===== src/rtl/drm_pkg.sv =====
// drm_pkg: FSM state encoding and helper functions shared by the DRM stream reader
package drm_pkg;
  localparam logic [1:0] IDLE  = 2'd0;
  localparam logic [1:0] ISSUE = 2'd1;
  localparam logic [1:0] DRAIN = 2'd2;
  function automatic int clog2(input int v);
    int r;
    r = 0;
    while ((1 << r) < v) r++;
    return r;
  endfunction
endpackage


===== src/rtl/drm_rd_skid_fifo.sv =====
// drm_rd_skid_fifo: small register FIFO that absorbs RAM read latency under stream backpressure
module drm_rd_skid_fifo import drm_pkg::*; #(
  parameter int DEPTH = 2,
  parameter int WIDTH = 9,
  localparam int AW = clog2(DEPTH),
  localparam int CW = clog2(DEPTH + 1)
) (
  input  logic             clk,
  input  logic             rst,
  input  logic             push,
  input  logic             pop,
  input  logic [WIDTH-1:0] din,
  output logic [WIDTH-1:0] dout,
  output logic [CW-1:0]    count,
  output logic             empty
);
  logic [WIDTH-1:0] mem_q [DEPTH];
  logic [WIDTH-1:0] mem_d [DEPTH];
  logic [AW-1:0] wr_q, wr_d, rd_q, rd_d;
  logic [CW-1:0] cnt_q, cnt_d;
  always_comb begin
    mem_d = mem_q;
    if (push) mem_d[wr_q] = din;
    wr_d = push ? ((wr_q == AW'(DEPTH - 1)) ? '0 : wr_q + 1'b1) : wr_q;
    rd_d = pop ? ((rd_q == AW'(DEPTH - 1)) ? '0 : rd_q + 1'b1) : rd_q;
    cnt_d = cnt_q + CW'(push) - CW'(pop);
  end
  always_ff @(posedge clk) begin
    if (rst) begin
      mem_q <= '{default: '0};
      wr_q <= '0;
      rd_q <= '0;
      cnt_q <= '0;
    end else begin
      mem_q <= mem_d;
      wr_q <= wr_d;
      rd_q <= rd_d;
      cnt_q <= cnt_d;
    end
  end
  assign dout = mem_q[rd_q];
  assign count = cnt_q;
  assign empty = (cnt_q == '0);
endmodule


===== src/rtl/drm_stream_reader.sv =====
// drm_stream_reader: issues burst reads to a DRM read port and streams the words out with valid/ready/last
module drm_stream_reader import drm_pkg::*; #(
  parameter int ADDR_WIDTH = 12,
  parameter int DATA_WIDTH = 8,
  parameter int RD_LATENCY = 1
) (
  input  logic                  rd_clk,
  input  logic                  rd_rst,
  input  logic                  cmd_valid,
  output logic                  cmd_ready,
  input  logic [ADDR_WIDTH-1:0] cmd_addr,
  input  logic [ADDR_WIDTH:0]   cmd_len,
  output logic [ADDR_WIDTH-1:0] ram_rd_addr,
  input  logic [DATA_WIDTH-1:0] ram_rd_data,
  output logic                  m_valid,
  input  logic                  m_ready,
  output logic [DATA_WIDTH-1:0] m_data,
  output logic                  m_last,
  output logic                  busy,
  output logic                  done
);
  localparam int DEPTH = RD_LATENCY + 1;
  localparam int FCW = clog2(DEPTH + 1);
  localparam int CW = FCW + 1;
  logic [1:0] state_q, state_d;
  logic [ADDR_WIDTH-1:0] addr_q, addr_d;
  logic [ADDR_WIDTH:0] remain_q, remain_d;
  logic [RD_LATENCY-1:0] tag_v_q, tag_v_d, tag_l_q, tag_l_d;
  logic done_q, done_d;
  logic accept, issue, issue_last, push, pop, fifo_empty;
  logic [CW-1:0] inflight, credit;
  logic [FCW-1:0] fifo_cnt;
  logic [DATA_WIDTH:0] fifo_dout;
  // a word leaving the FIFO this cycle frees its slot for a read issued now
  always_comb begin
    inflight = '0;
    for (int i = 0; i < RD_LATENCY; i++) inflight = inflight + CW'(tag_v_q[i]);
    credit = CW'(DEPTH) - CW'(fifo_cnt) - inflight + CW'(pop);
  end
  always_comb begin
    accept = cmd_valid && (state_q == IDLE);
    issue = (accept && cmd_len != '0) || (state_q == ISSUE && credit != '0);
    issue_last = accept ? (cmd_len == 1) : (remain_q == 1);
    state_d = state_q;
    addr_d = issue ? ram_rd_addr + 1'b1 : addr_q;
    remain_d = issue ? (accept ? cmd_len : remain_q) - 1'b1 : remain_q;
    if (issue) state_d = issue_last ? DRAIN : ISSUE;
    else if (state_q == DRAIN && pop && m_last) state_d = IDLE;
    tag_v_d = RD_LATENCY'({tag_v_q, issue});
    tag_l_d = RD_LATENCY'({tag_l_q, issue && issue_last});
    done_d = (accept && cmd_len == '0) || (pop && m_last);
  end
  always_ff @(posedge rd_clk) begin
    if (rd_rst) begin
      state_q <= IDLE;
      addr_q <= '0;
      remain_q <= '0;
      tag_v_q <= '0;
      tag_l_q <= '0;
      done_q <= 1'b0;
    end else begin
      state_q <= state_d;
      addr_q <= addr_d;
      remain_q <= remain_d;
      tag_v_q <= tag_v_d;
      tag_l_q <= tag_l_d;
      done_q <= done_d;
    end
  end
  // the first read goes out in the accept cycle straight from the command address
  always_comb begin
    cmd_ready = (state_q == IDLE);
    busy = (state_q != IDLE);
    ram_rd_addr = accept ? cmd_addr : addr_q;
    push = tag_v_q[RD_LATENCY-1];
    m_valid = !fifo_empty;
    m_data = fifo_dout[DATA_WIDTH-1:0];
    m_last = fifo_dout[DATA_WIDTH];
    pop = m_valid && m_ready;
    done = done_q;
  end
  drm_rd_skid_fifo #(.DEPTH(DEPTH), .WIDTH(DATA_WIDTH + 1)) u_fifo (
    .clk(rd_clk),
    .rst(rd_rst),
    .push(push),
    .pop(pop),
    .din({tag_l_q[RD_LATENCY-1], ram_rd_data}),
    .dout(fifo_dout),
    .count(fifo_cnt),
    .empty(fifo_empty)
  );
endmodule


===== config.mk =====
export PLATFORM = ihp-sg13g2
export DESIGN_NAME = drm_stream_reader
export DESIGN_NICKNAME = d
export VERILOG_FILES = /design/src/rtl/drm_pkg.sv /design/src/rtl/drm_rd_skid_fifo.sv /design/src/rtl/drm_stream_reader.sv
export SDC_FILE = /design/constraint.sdc
export NUM_CORES = 1
export LEC_CHECK = 0
export BUFFER_PORTS_ARGS = -buffer_cell sg13g2_buf_2
export CORE_MARGIN = 20
export CORE_UTILIZATION = 52
export DETAILED_ROUTE_END_ITERATION = 16
export GPL_TIMING_DRIVEN = 0
export PLACE_DENSITY = 0.79
export RECOVER_POWER = 25
export SYNTH_ARGS = -nofsm -noshare
export SYNTH_HDL_FRONTEND = slang
export SYNTH_HIERARCHICAL = 1
export SYNTH_SLANG_ARGS = --single-unit

===== constraint.sdc =====
create_clock -name rd_clk -period 1.5 [get_ports rd_clk]
set_input_delay 0 -clock rd_clk [delete_from_list [all_inputs] [get_ports rd_clk]]
set_output_delay 0 -clock rd_clk [all_outputs]
set_load 0.05 [all_outputs]

-- Word-level counts from Yosys, hierarchy flattened
Cells that the tools add are included.
- bits in registers: 52
- input port bits: 37
- output and inout port bits: 25
- $add $sub $neg: 9
- order comparisons: 3
- eq/ne operators: 4
- mux-type cells: 14
- bitwise operators: 2
- reduce and logical (&&, ||, !) cells: 20
- operators by type and width (kind ; number):
    $mux 9 ; 4
    $eq 13x1->1 const B ; 2
    $bwmux 18 ; 1
    $logic_not 13->1 ; 1
    $mux 13 ; 1
    $reduce_bool 13->1 ; 1
    $sub 13x1->13 const B ; 1
    $add 12x1->12 const B ; 1
    $mux 12 ; 1
    $logic_and 1x1->1 ; 10
    $demux 9 s1 ; 1
    $mux 2 ; 3
    $ge 2x2->1 const B ; 2
    $logic_not 2->1 ; 2
    $not 1->2 ; 2
    $reduce_bool 2->1 ; 2
    $add 3x1->3 ; 1
    $mux 1 ; 3
    $reduce_bool 3->1 ; 1
    $sub 2x2->3 const A ; 1
    $sub 3x1->3 ; 1
    $add 1x1->1 const B ; 2
    $add 2x1->2 ; 1
    $eq 2x1->1 const B ; 1
    other kinds (5) ; 6

-- Longest topological paths before layout
Gate-level depths: netlist of the first run.
- word-level depth: 8
- mapped depth: 10
- mapped depth without buffers: 8

-- By module
The synthesis of the first run kept the hierarchy.
- by module, submodules not included (module ; instances ; cells each ; area each (um^2) ; seq. area each (um^2)):
    drm_stream_reader ; 1 ; 281 ; 3998.7 ; 1469.7
    drm_rd_skid_fifo ; 1 ; 110 ; 1979.5 ; 1077.8

-- Least setup slack after synthesis of the first run
OpenSTA, ideal clock, no wires.
- path type: register -> register
- start: reg state_q[0]
- end: reg addr_q[2]
- library setup time: 129 ps
- arrival time: 1650 ps
- slack: -280 ps
- stages on the path, launching flop included: 10
- buffers on the path: 2
- clock period less this slack: 1780 ps
- path through: dfrbpq_1 or2_1 buf_4 inv_2 nand2_1 buf_2 o21ai_1 xor2_1 nor2_1 nor3_1
- longest elaborated chain between the ends: 4
- elaborated cells between the ends (all ways): 8
- RTL lines (what ; line ; text):
    start: declaration ; drm_stream_reader.sv:25 ; logic [1:0] state_q, state_d;
    start signal: assignment ; drm_stream_reader.sv:62 ; state_q <= state_d;
    $logic_not 2->1 ; n/a ;
    net cmd_ready ; drm_stream_reader.sv:10 ; output logic cmd_ready,
    $logic_and 1x1->1 ; drm_stream_reader.sv:41 ; accept = cmd_valid && (state_q == IDLE);
    $mux 12 ; drm_stream_reader.sv:74 ; ram_rd_addr = accept ? cmd_addr : addr_q;
    net ram_rd_addr[2] ; drm_stream_reader.sv:13 ; output logic [ADDR_WIDTH-1:0] ram_rd_addr,
    $add 12x1->12 ; drm_stream_reader.sv:45 ; addr_d = issue ? ram_rd_addr + 1'b1 : addr_q;
    end signal: assignment ; drm_stream_reader.sv:63 ; addr_q <= addr_d;
    end: declaration ; drm_stream_reader.sv:26 ; logic [ADDR_WIDTH-1:0] addr_q, addr_d;
The timed path passes the listed nets, and every way through them passes these cells.
A chain may end at the register's enable or synchronous reset.

-- Final worst setup path of the first run
- start: reg state_q[0]
- end: reg addr_q[11]
- longest elaborated chain between the ends: 4
- elaborated cells between the ends (all ways): 8
- RTL lines (what ; line):
    $logic_not 2->1 ; drm_stream_reader.sv:41
    $logic_and 1x1->1 ; drm_stream_reader.sv:41
    $mux 12 or $logic_and 1x1->1 (tied branches) ; drm_stream_reader.sv:74, drm_stream_reader.sv:42
    $add 12x1->12 or $logic_or 1x1->1 (tied branches) ; drm_stream_reader.sv:45, drm_stream_reader.sv:42
Several ways; a longest one is shown, not always the timed one.

==> impl_metrics.toml, run 1 <==
[floorplan]
placementRows = 27
floorplan.die.height_um = 147
die_area_mm2 = 0.0217
count_of_inserted_tapcells = 0
floorplan.die.width_um = 147
initial_core_util = 0.547
floorplan.io_pins = 62
design.core.area_mm2 = 0.0109

[worst_setup_path]
path_max_fanout = 4
start_kind = "flop"
crit_required_ns = 1.60
r2r_slack_ns = 0.02
timing_worst_setup_path_type = "flop to flop"
critPathCaptureType = "flop"
crit_reg_reg_startpoint = "state_q[0]"
worst_ep_arrival_time_ns = 1.58
worst_r2r_path_depth = 9
worst_reg2reg_endpoint = "addr_q[11]"

[global_routing]
first_global_vias = 3234
grt_pass1_wl_um = 20700
grt_antenna_before_repair = 0
global_route.usage.metal3 = 0.113
globalRoute.busiestLayer = "Metal2"
globalRouteTotalUtil = 0.0837
global_routing_metal4_resource_utilization = 0.00599
grt_overflow = 0
maximum_number_of_pins_on_one_net_before_global_route_repair = 9
groute.layer.metal2.usage = 0.232

[timing]
timing_max_transition_violations_final = 0
setup_viol = 0
slew_headroom = 0.896
worst_slew_pin_slew_ns = 0.261
worst_clock_skew_ns = 0.00979
hold_viol_final = 0
max_fanout_violation_count = 0
finalWorstPathRequiredPeriod_ns = 1.48
grt_setup_unrepaired = "true"
max_freq_mhz = 677
finalCritPeriodShare = 0.984
final_critical_path_setup_slack_ns = 0.0238
setup_total_negative_slack_ns = 0

[finish]
layout_commonest_cell = "sg13g2_buf_2"
most_frequent_cells_in_the_layout = "58 x sg13g2_buf_2, 57 x sg13g2_nand2_1, 52 x sg13g2_tiehi, 48 x sg13g2_dfrbpq_1, 35 x sg13g2_buf_1"
inserted_diodes = 0
share_of_post_route_cells_with_drive_strength_above_1 = 0.233
final_cell_area_mm2 = 0.00787
final.fill_count = 528
multiInputGateArea_mm2 = 0.00314
areaGrowthSynthToFinish_pct = 31.6
num-nets-final = 602
seq_area_mm2 = 0.00255

[cts]
cts_tree = "done"
clockBufferDepth = 2
number_of_buffers_inserted_during_clock_tree_synthesis = 9
worstSkewPairLatency_ns = 0.24
tritoncts_num_sinks = 52
cts.reportedPaths.clkPinSlew_ns = 0.06
htreeDepth = 3
clockRootBuffer = "sg13g2_buf_4"

[placed_design]
globalplace.congestion = 0.486
place_ws_ns = -0.614
post_dp_cell_area_mm2 = 0.00707
port-buffer-count = 61
detailed_place_hpwl_um = 10200

[drt]
detail_route.wl_per_cell_um = 24.1
detail_route.drc_violations = 0
route.detailed.vias_per_inst = 5.84
route.final.wire_length_um = 13700
postRouteAntennaNets = 0
drt_pre_antenna_iters = 4
vias = 3310
drt_iter0_markers = 259

[hold_path]
hold_path_depth = 4
hold_end = "remain_q[6]"
timing.hold.worst.class = "input port to flop"
hold_path_startpoint = "cmd_len[6]"

[yosys]
ys_warn_count = 4
syn-mean-instance-area_um2 = 15.3
post_synth_inst_count = 391
synth.ff_latch_count = 52
netlist.area_leader.share = 0.426
yosys_most_used_dff = "sg13g2_dfrbpq_1"
synth.cell_area_mm2 = 0.00598
post_synth_num_cell_types = 40
synthDominantAreaCellType = "sg13g2_dfrbpq_1"
post_synth_main_area_contributors = "sg13g2_dfrbpq_1 43%, sg13g2_nand2_1 7.2%, sg13g2_mux2_1 6.4%"
seq_area_frac_synth = 0.426

[power_and_ir_drop]
worst_ir_drop_vdd_mv = 6.05
leakage_power_total_uw = 0.239
pwr_density_cell_mw_per_mm2 = 513

[outcome]
status = "completed"

[run]
maxCapViolations = 0
[critical path, stage by stage (launching register included)]
cell and delay, ns:
sg13g2_dfrbpq_2 0.20, sg13g2_or2_1 0.14, sg13g2_buf_8 0.10, sg13g2_nor2_2 0.11, sg13g2_buf_8 0.11, sg13g2_mux2_1 0.13, sg13g2_and4_2 0.22, sg13g2_nand3_1 0.12
sg13g2_xor2_1 0.13, sg13g2_o21ai_1 0.09
[worst max-delay path by stage]
| stage | from | to | slack, ns |
|---|---|---|---|
| after CTS | state_q[1] | remain_q[5] | 0.004 |
| after floorplan | state_q[0] | addr_q[2] | -0.05 |
| after detailed placement | u_fifo/count[0] | remain_q[7] | -0.61 |
| after global routing | u_fifo/count[1] | remain_q[0] | -0.06 |
| after global placement | u_fifo/count[0] | remain_q[7] | -0.22 |
| final | state_q[0] | addr_q[11] | 0.02 |
[cells in the mapped netlist, types with 3 or more instances]
library cell,count
sg13g2_nand3_1,14
sg13g2_nor2_1,34
sg13g2_a21oi_2,9
sg13g2_nand2_1,59
sg13g2_buf_1,3
sg13g2_buf_8,3
sg13g2_a22oi_1,6
sg13g2_a221oi_1,3
sg13g2_nand4_1,6
sg13g2_buf_2,5
sg13g2_nor4_1,3
sg13g2_or2_1,3
sg13g2_xor2_1,8
sg13g2_nand2b_1,9
sg13g2_mux2_1,21
sg13g2_inv_1,10
sg13g2_o21ai_1,31
sg13g2_buf_4,8
sg13g2_and2_1,7
sg13g2_a21oi_1,35
sg13g2_xnor2_1,9
sg13g2_dfrbpq_1,52
sg13g2_nor2b_1,11
sg13g2_nor3_1,17
[registers in the layout, summed over array words and instances, names as in the netlist]
name / count
u_fifo/mem_q: 18
remain_q: 13
addr_q: 12
state_q: 2
u_fifo/count: 2
done: 1
push: 1
tag_l_q: 1
u_fifo/rd_q: 1
u_fifo/wr_q: 1
[final cells by class]
type / instances / share of cell area
clock buffers: 9 / 0.0166
flip-flops and latches: 52 / 0.325
repair buffers: 113 / 0.159
multi-input cells: 306 / 0.399
inverters: 11 / 0.00922
tie cells: 52 / 0.0480
plain buffers: 20 / 0.0408
clock inverters: 4 / 0.00277
[power by group]
group          internal [µW]  total (µW)  switching, µW
combinational            614        1320            707
clock                    230         543            313
sequential              2080        2170           86.8
total                   2930        4030           1110
[kinds of logic after synthesis]
| group | count (synthesis) | share of synthesized area |
|---|---|---|
| muxes | 22 | 0.0671 |
| buffers and inverters | 31 | 0.0552 |
| and+or+nand+nor | 182 | 0.266 |
| DFF | 52 | 0.426 |
| AOI/OAI and AO/OA | 85 | 0.142 |
| other | 2 | 0.00243 |
| xor gates and xnor gates | 17 | 0.0413 |
[per-layer routing]
layer | wire, µm | vias to the layer above
Metal2 | 7680 | 1483
Metal1 | - | 1690
Metal3 | 5110 | 137
Metal4 | 882 | 0
Metal5 | 0 | -
[metrics by stage]
stage                     hold WS, ns  total power (µW)   util  std cells
final                          0.0491              4030  0.720        567
after global routing           0.0326              4210  0.720        567
after CTS                      0.0342              3950  0.698        555
after detailed placement        0.180              3290  0.648        521
after global placement          0.170              3230  0.635        502
after floorplan                0.0527              2980      -        441
[timing repair]
item | 4_1_cts | 5_1_grt
setup buffers | 11 | 12
hold buffers | 10 | 0
pin swaps | 4 | 16
gates resized for setup | 34 | 26
endpoints found under the hold margin | 18 | 0
setup endpoints to repair | 38 | 24
(Power assumes the default switching activity.)
==> run 2: changes to the inputs <==
CORE_UTILIZATION = 45   (was 52)
CTS_BUF_LIST = sg13g2_buf_8   (was unset)
PLACE_DENSITY = 0.69   (was 0.79)
SLEW_MARGIN = 20   (was unset)
==> run 2 against run 1 <==
  * Global-route usage down 0.89 points
  * Largest power group unchanged
  * First-iteration DRC count down 17%
  * Clock skew is 0.0069 ns lower
  * Critical endpoint is now remain_q[2]
  * Critical path type unchanged
==> impl_metrics.toml, run 2 (synthesis gave the netlist of run 1 again) <==
[outcome]
status = "completed"

[run]
maxCapViolations = 0

[cts]
tritoncts_num_sinks = 52
clockRootBuffer = "sg13g2_buf_8"
htreeDepth = 3
cts.reportedPaths.clkPinSlew_ns = 0.03
number_of_buffers_inserted_during_clock_tree_synthesis = 9
worstSkewPairLatency_ns = 0.17
clockBufferDepth = 2
cts_tree = "done"

[worst_setup_path]
critical_path.startpoint = "u_fifo/count[1]"
start_kind = "flop"
path_buf_inv = 4
critPathTopFamily = "buffers and inverters"
crit_required_ns = 1.55
cp_cell_sequence = "nor2_2 > nor2b_2 > buf_2 > xnor2_1 > a221oi_1 > buf_4 > buf_8 > nand2b_2 > buf_8 > o21ai_1 > a221oi_1 > nor2_1"
critPathCaptureType = "flop"
timing.critical_path.slowest_cell_delay_ns = 0.19
cpMaxStageDelayCell = "sg13g2_dfrbpq_2"
timing_worst_setup_path_type = "flop to flop"
path_max_fanout = 5
worst_ep_arrival_time_ns = 1.51
crit_reg_reg_startpoint = "u_fifo/count[1]"

[finish]
share_of_post_route_cells_with_drive_strength_above_1 = 0.251
reg.largest.list = "u_fifo/mem_q (18), remain_q (13), addr_q (12)"
most_frequent_cells_in_the_layout = "57 x sg13g2_buf_2, 56 x sg13g2_nand2_1, 52 x sg13g2_tiehi, 49 x sg13g2_dfrbpq_1, 32 x sg13g2_a21oi_1"
layout_commonest_cell = "sg13g2_buf_2"
finish.cell_count_without_fillers = 557
top_register = "u_fifo/mem_q"
areaGrowthSynthToFinish_pct = 32.6
postLayoutCoreUtil = 0.631
final.fill_count = 670
number_of_flip_flops_in_the_largest_register = 18
final_cell_area_mm2 = 0.00793
num-nets-final = 592
inserted_diodes = 0

[timing]
hold_slack_ns = 0.0128
hold_viol_final = 0
finalCritPeriodShare = 0.968
final_critical_path_setup_slack_ns = 0.0486
worst_slew_pin_slew_ns = 0.287
timing_max_transition_violations_final = 0
setup_viol = 0
max_freq_mhz = 689
grt_setup_unrepaired = "true"
finalWorstPathRequiredPeriod_ns = 1.45
slew_headroom = 0.886
max_fanout_violation_count = 0
worst_clock_skew_ns = 0.00287

[placed_design]
post_dp_cell_area_mm2 = 0.00707
placedCellCount = 521
place_ws_ns = -0.602
port-buffer-count = 61
detailed_place_hpwl_um = 10200
globalplace.congestion = 0.500

[drt]
route.metal4.wl_um = 669
detail_route.drc_violations = 0
drt_iter0_markers = 214
drt_pre_antenna_iters = 4
vias = 3240
postRouteAntennaNets = 0
route.detailed.vias_per_inst = 5.82
wl_metal3_um = 5510
wl_metal2_um = 7310
route.final.wire_length_um = 13500
detail_route.wl_per_cell_um = 24.2

[global_routing]
globalRouteTotalUtil = 0.0748
global_routing_metal4_resource_utilization = 0.00518
grt_pass1_wl_um = 20500
grt_antenna_before_repair = 0
groute.layer.metal2.usage = 0.193
first_global_vias = 3225
maximum_number_of_pins_on_one_net_before_global_route_repair = 9
globalRoute.busiestLayer = "Metal2"
global_route.usage.metal3 = 0.112
grt_overflow = 0

[floorplan]
die_area_mm2 = 0.0241
design.core.area_mm2 = 0.0126
floorplan.die.height_um = 155
placementRows = 29
floorplan.die.width_um = 155
initial_core_util = 0.475
count_of_inserted_tapcells = 0
floorplan.io_pins = 62

[hold_path]
timing.hold.worst.class = "input port to flop"
hold_path_startpoint = "ram_rd_data[5]"

[power_and_ir_drop]
leakage_power_total_uw = 0.339
worst_ir_drop_vdd_mv = 7.11
pwr_density_cell_mw_per_mm2 = 542
[run 2: worst paths after layout]
kind / end / slack [ns] / cells after the start
min reg2reg: addr_q[11] / 0.30 / 2
max: remain_q[2] / 0.05 / 12
min: u_fifo/mem_q[5] / 0.01 / 3
max reg2reg: remain_q[2] / 0.05 / 12
[run 2: layer usage]
layer,share of wire,vias up
Metal5,0.00081,-
Metal4,0.050,4
Metal3,0.41,99
Metal2,0.54,1459
Metal1,-,1678
[run 2: stage by stage]
step                power, µW  setup TNS, ns
finish                   4290              0
global route             4480         -0.478
CTS                      4200              0
detailed placement       3290         -12.07
global placement         3240          -2.65
floorplan                2980         -0.101
[run 2: power breakdown]
group          total (µW)  internal (µW)  switching (µW)
clock                 790            450             340
sequential           2180           2090            84.3
combinational        1330            618             708
total                4290           3160            1130
[run 2: area by class of cell]
class                           instances  area (µm²)  share of cell area
Clock buffer                            9         212              0.0268
Multi-Input combinational cell        306        3180               0.401
Buffer                                 20         327              0.0412
Clock inverter                          4        21.8             0.00275
Tie cell                               52         377              0.0476
Inverter                               11        72.6             0.00915
Sequential cell                        52        2550               0.322
Timing Repair Buffer                  103        1180               0.149
[run 2: timing repair]
item                                   in CTS  in global routing
resized for setup                          31                 38
endpoints found under the hold margin       7                  1
hold buffers                                6                  1
pin swaps                                   3                 26
setup buffers                              11                  5
setup endpoints to repair                  36                 24
[run 2: worst min-delay path: stages]
cell and delay (ns):
sg13g2_buf_2 0.06, sg13g2_nand2_1 0.03, sg13g2_a21oi_1 0.05
==> run 3: changes to the inputs <==
CORE_UTILIZATION = 40   (was 45)
GPL_TIMING_DRIVEN = unset   (was 0)
PLACE_DENSITY = unset   (was 0.69)
==> run 3 against run 2 <==
  * Count of clock-buffer cells in the layout unchanged
  * Via count down 5.0%
  * Final area down 5.8%
  * First-iteration DRC count down 34%
  * Clock skew up 0.00076 ns
  * Sequential cell count unchanged
  * Core utilization down 11 points
  * Hold slack better by 0.0023 ns
  * Worst setup slack worse by 0.018 ns
  * Clock power up 2%
  * Combinational power down 16%
  * Largest cell class unchanged
==> impl_metrics.toml, run 3 (synthesis gave the netlist of run 1 again) <==
[outcome]
status = "completed"

[timing]
slew_headroom = 0.877
timing_max_transition_violations_final = 0
worst_slew_pin_slew_ns = 0.309
grt_setup_unrepaired = "true"
worst_clock_skew_ns = 0.00363
max_fanout_violation_count = 0
finalWorstPathRequiredPeriod_ns = 1.47
hold_viol_final = 0
setup_viol = 0
finalCritPeriodShare = 0.980
max_freq_mhz = 681

[global_routing]
maximum_number_of_pins_on_one_net_before_global_route_repair = 9
grt_overflow = 0
first_global_vias = 3206
globalRoute.busiestLayer = "Metal2"
grt_pass1_wl_um = 19300
grt_antenna_before_repair = 0
globalRouteTotalUtil = 0.0628
global_route.usage.metal3 = 0.106
groute.layer.metal2.usage = 0.150
global_routing_metal4_resource_utilization = 0

[placed_design]
detailed_place_hpwl_um = 9510
globalplace.congestion = 0.524
port-buffer-count = 61
placedCellCount = 526

[floorplan]
die_area_mm2 = 0.0263
floorplan.io_pins = 62
floorplan.die.height_um = 162
count_of_inserted_tapcells = 0
design.core.area_mm2 = 0.0143
placementRows = 31
initial_core_util = 0.418
floorplan.die.width_um = 162

[worst_setup_path]
path_buf_inv = 2
cp_num_cells = 9
timing_worst_setup_path_type = "flop to flop"
critPathTopFamily = "simple AND/OR/NAND/NOR gates"
worst_ep_arrival_time_ns = 1.50
worst_r2r_path_depth = 9
path_max_fanout = 5
timing.critical_path.slowest_cell_delay_ns = 0.22
cpMaxStageDelayCell = "sg13g2_and4_2"
critPathCaptureType = "flop"
crit_required_ns = 1.53
start_kind = "flop"
cp_cell_sequence = "or2_1 > buf_1 > nor2_2 > buf_8 > mux2_2 > and4_2 > nand3_1 > xor2_1 > o21ai_1"

[cts]
clockRootBuffer = "sg13g2_buf_8"
tritoncts_num_sinks = 52
htreeDepth = 3
clockBufferDepth = 2
cts.reportedPaths.clkPinSlew_ns = 0.03
cts_tree = "done"
worstSkewPairLatency_ns = 0.18
number_of_buffers_inserted_during_clock_tree_synthesis = 9

[power_and_ir_drop]
clock_network_fraction_of_design_power = 0.196
pwr_density_cell_mw_per_mm2 = 549
leakage_power_total_uw = 0.456
worst_ir_drop_vdd_mv = 6.93
int_pwr_uw = 3010
seq_power_share = 0.531
switching_share = 0.266
pwr-share-comb = 0.273
total_power_uw = 4100
netSwitchingPower_uw = 1090

[hold_path]
hold_path_depth = 3
timing.hold.worst.class = "input port to flop"

[finish]
top_register = "u_fifo/mem_q"
postLayoutCoreUtil = 0.523
layout_commonest_cell = "sg13g2_buf_2"
num-nets-final = 592
final.fill_count = 861
areaGrowthSynthToFinish_pct = 24.9
finish.cell_count_without_fillers = 557
most_frequent_cells_in_the_layout = "59 x sg13g2_buf_2, 58 x sg13g2_nand2_1, 52 x sg13g2_tiehi, 52 x sg13g2_buf_1, 51 x sg13g2_dfrbpq_1"
inserted_diodes = 0
reg.largest.list = "u_fifo/mem_q (18), remain_q (13), addr_q (12)"
number_of_flip_flops_in_the_largest_register = 18
share_of_post_route_cells_with_drive_strength_above_1 = 0.183

[drt]
detail_route.drc_violations = 0
route.final.wire_length_um = 12200
vias = 3078
drt_iter0_markers = 141
route.detailed.vias_per_inst = 5.53
detail_route.wl_per_cell_um = 22.0
drt_pre_antenna_iters = 4
postRouteAntennaNets = 0

[run]
maxCapViolations = 0
[run 3: changes by cell type in the layout (fill, tap and decap cells not counted), sizes merged]
cell and change:
buf +1, dlygate4sd2 -1
[run 3: cell type report]
cell class / count / area [µm²] / area share
multi-input cells: 306 / 3110 / 0.416
repair buffers: 123 / 1130 / 0.151
flip-flops and latches: 52 / 2550 / 0.341
inverters: 11 / 72.6 / 0.00972
clock inverters: 4 / 21.8 / 0.00292
clock buffers: 9 / 212 / 0.0284
tie cells: 52 / 377 / 0.0505
[run 3: metrics by stage]
| stage | instance area [µm²] | hold slack, ns | TNS, ns | setup slack (ns) |
|---|---|---|---|---|
| after floorplan | 6380 | 0.0527 | -0.101 | -0.0515 |
| after global placement | 6990 | 0.179 | 0 | 0.00945 |
| after detailed placement | 6990 | 0.183 | -0.0455 | -0.0448 |
| after CTS | 7340 | 0.00391 | 0 | 0.0151 |
| after global routing | 7470 | 0.0122 | -0.187 | -0.0618 |
| final | 7470 | 0.0151 | 0 | 0.0307 |
[run 3: power groups by stage]
stage | Combinational [µW] | Clock [µW] | Sequential (µW)
after detailed placement | 1070 | 0 | 2190
after CTS | 1080 | 827 | 2180
after global routing | 1220 | 871 | 2190
final | 1120 | 802 | 2180
after floorplan | 813 | 0 | 2170
after global placement | 1060 | 0 | 2190
[run 3: repair_timing]
| action | in CTS | in global routing |
|---|---|---|
| endpoints found under the hold margin | 8 | 0 |
| hold buffers | 7 | 0 |
| resized for setup | 1 | 11 |
| setup buffers | 0 | 11 |
| pin swaps | 1 | 8 |
| endpoints found under the setup margin | 3 | 25 |
[run 3: final timing paths]
check / from / to / slack (ns)
setup reg to reg: state_q[0] / addr_q[11] / 0.03
hold reg to reg: u_fifo/mem_q[0] / u_fifo/mem_q[0] / 0.30
hold / removal: ram_rd_data[4] / u_fifo/mem_q[13] / 0.02
setup / recovery: state_q[0] / addr_q[11] / 0.03
[run 3: per-layer routing]
| metal | routed length (µm) | vias up | part of all wire |
|---|---|---|---|
| Metal1 | - | 1664 | - |
| Metal2 | 6350 | 1372 | 0.52 |
| Metal5 | 0 | - | 0 |
| Metal3 | 5730 | 42 | 0.47 |
| Metal4 | 160 | 0 | 0.013 |
[run 3: worst register-to-register path: stages, from the launching register on]
cell,delay (ns)
sg13g2_dfrbpq_2,0.20
sg13g2_or2_1,0.15
sg13g2_buf_1,0.09
sg13g2_nor2_2,0.09
sg13g2_buf_8,0.10
sg13g2_mux2_2,0.13
sg13g2_and4_2,0.22
sg13g2_nand3_1,0.12
sg13g2_xor2_1,0.13
sg13g2_o21ai_1,0.11
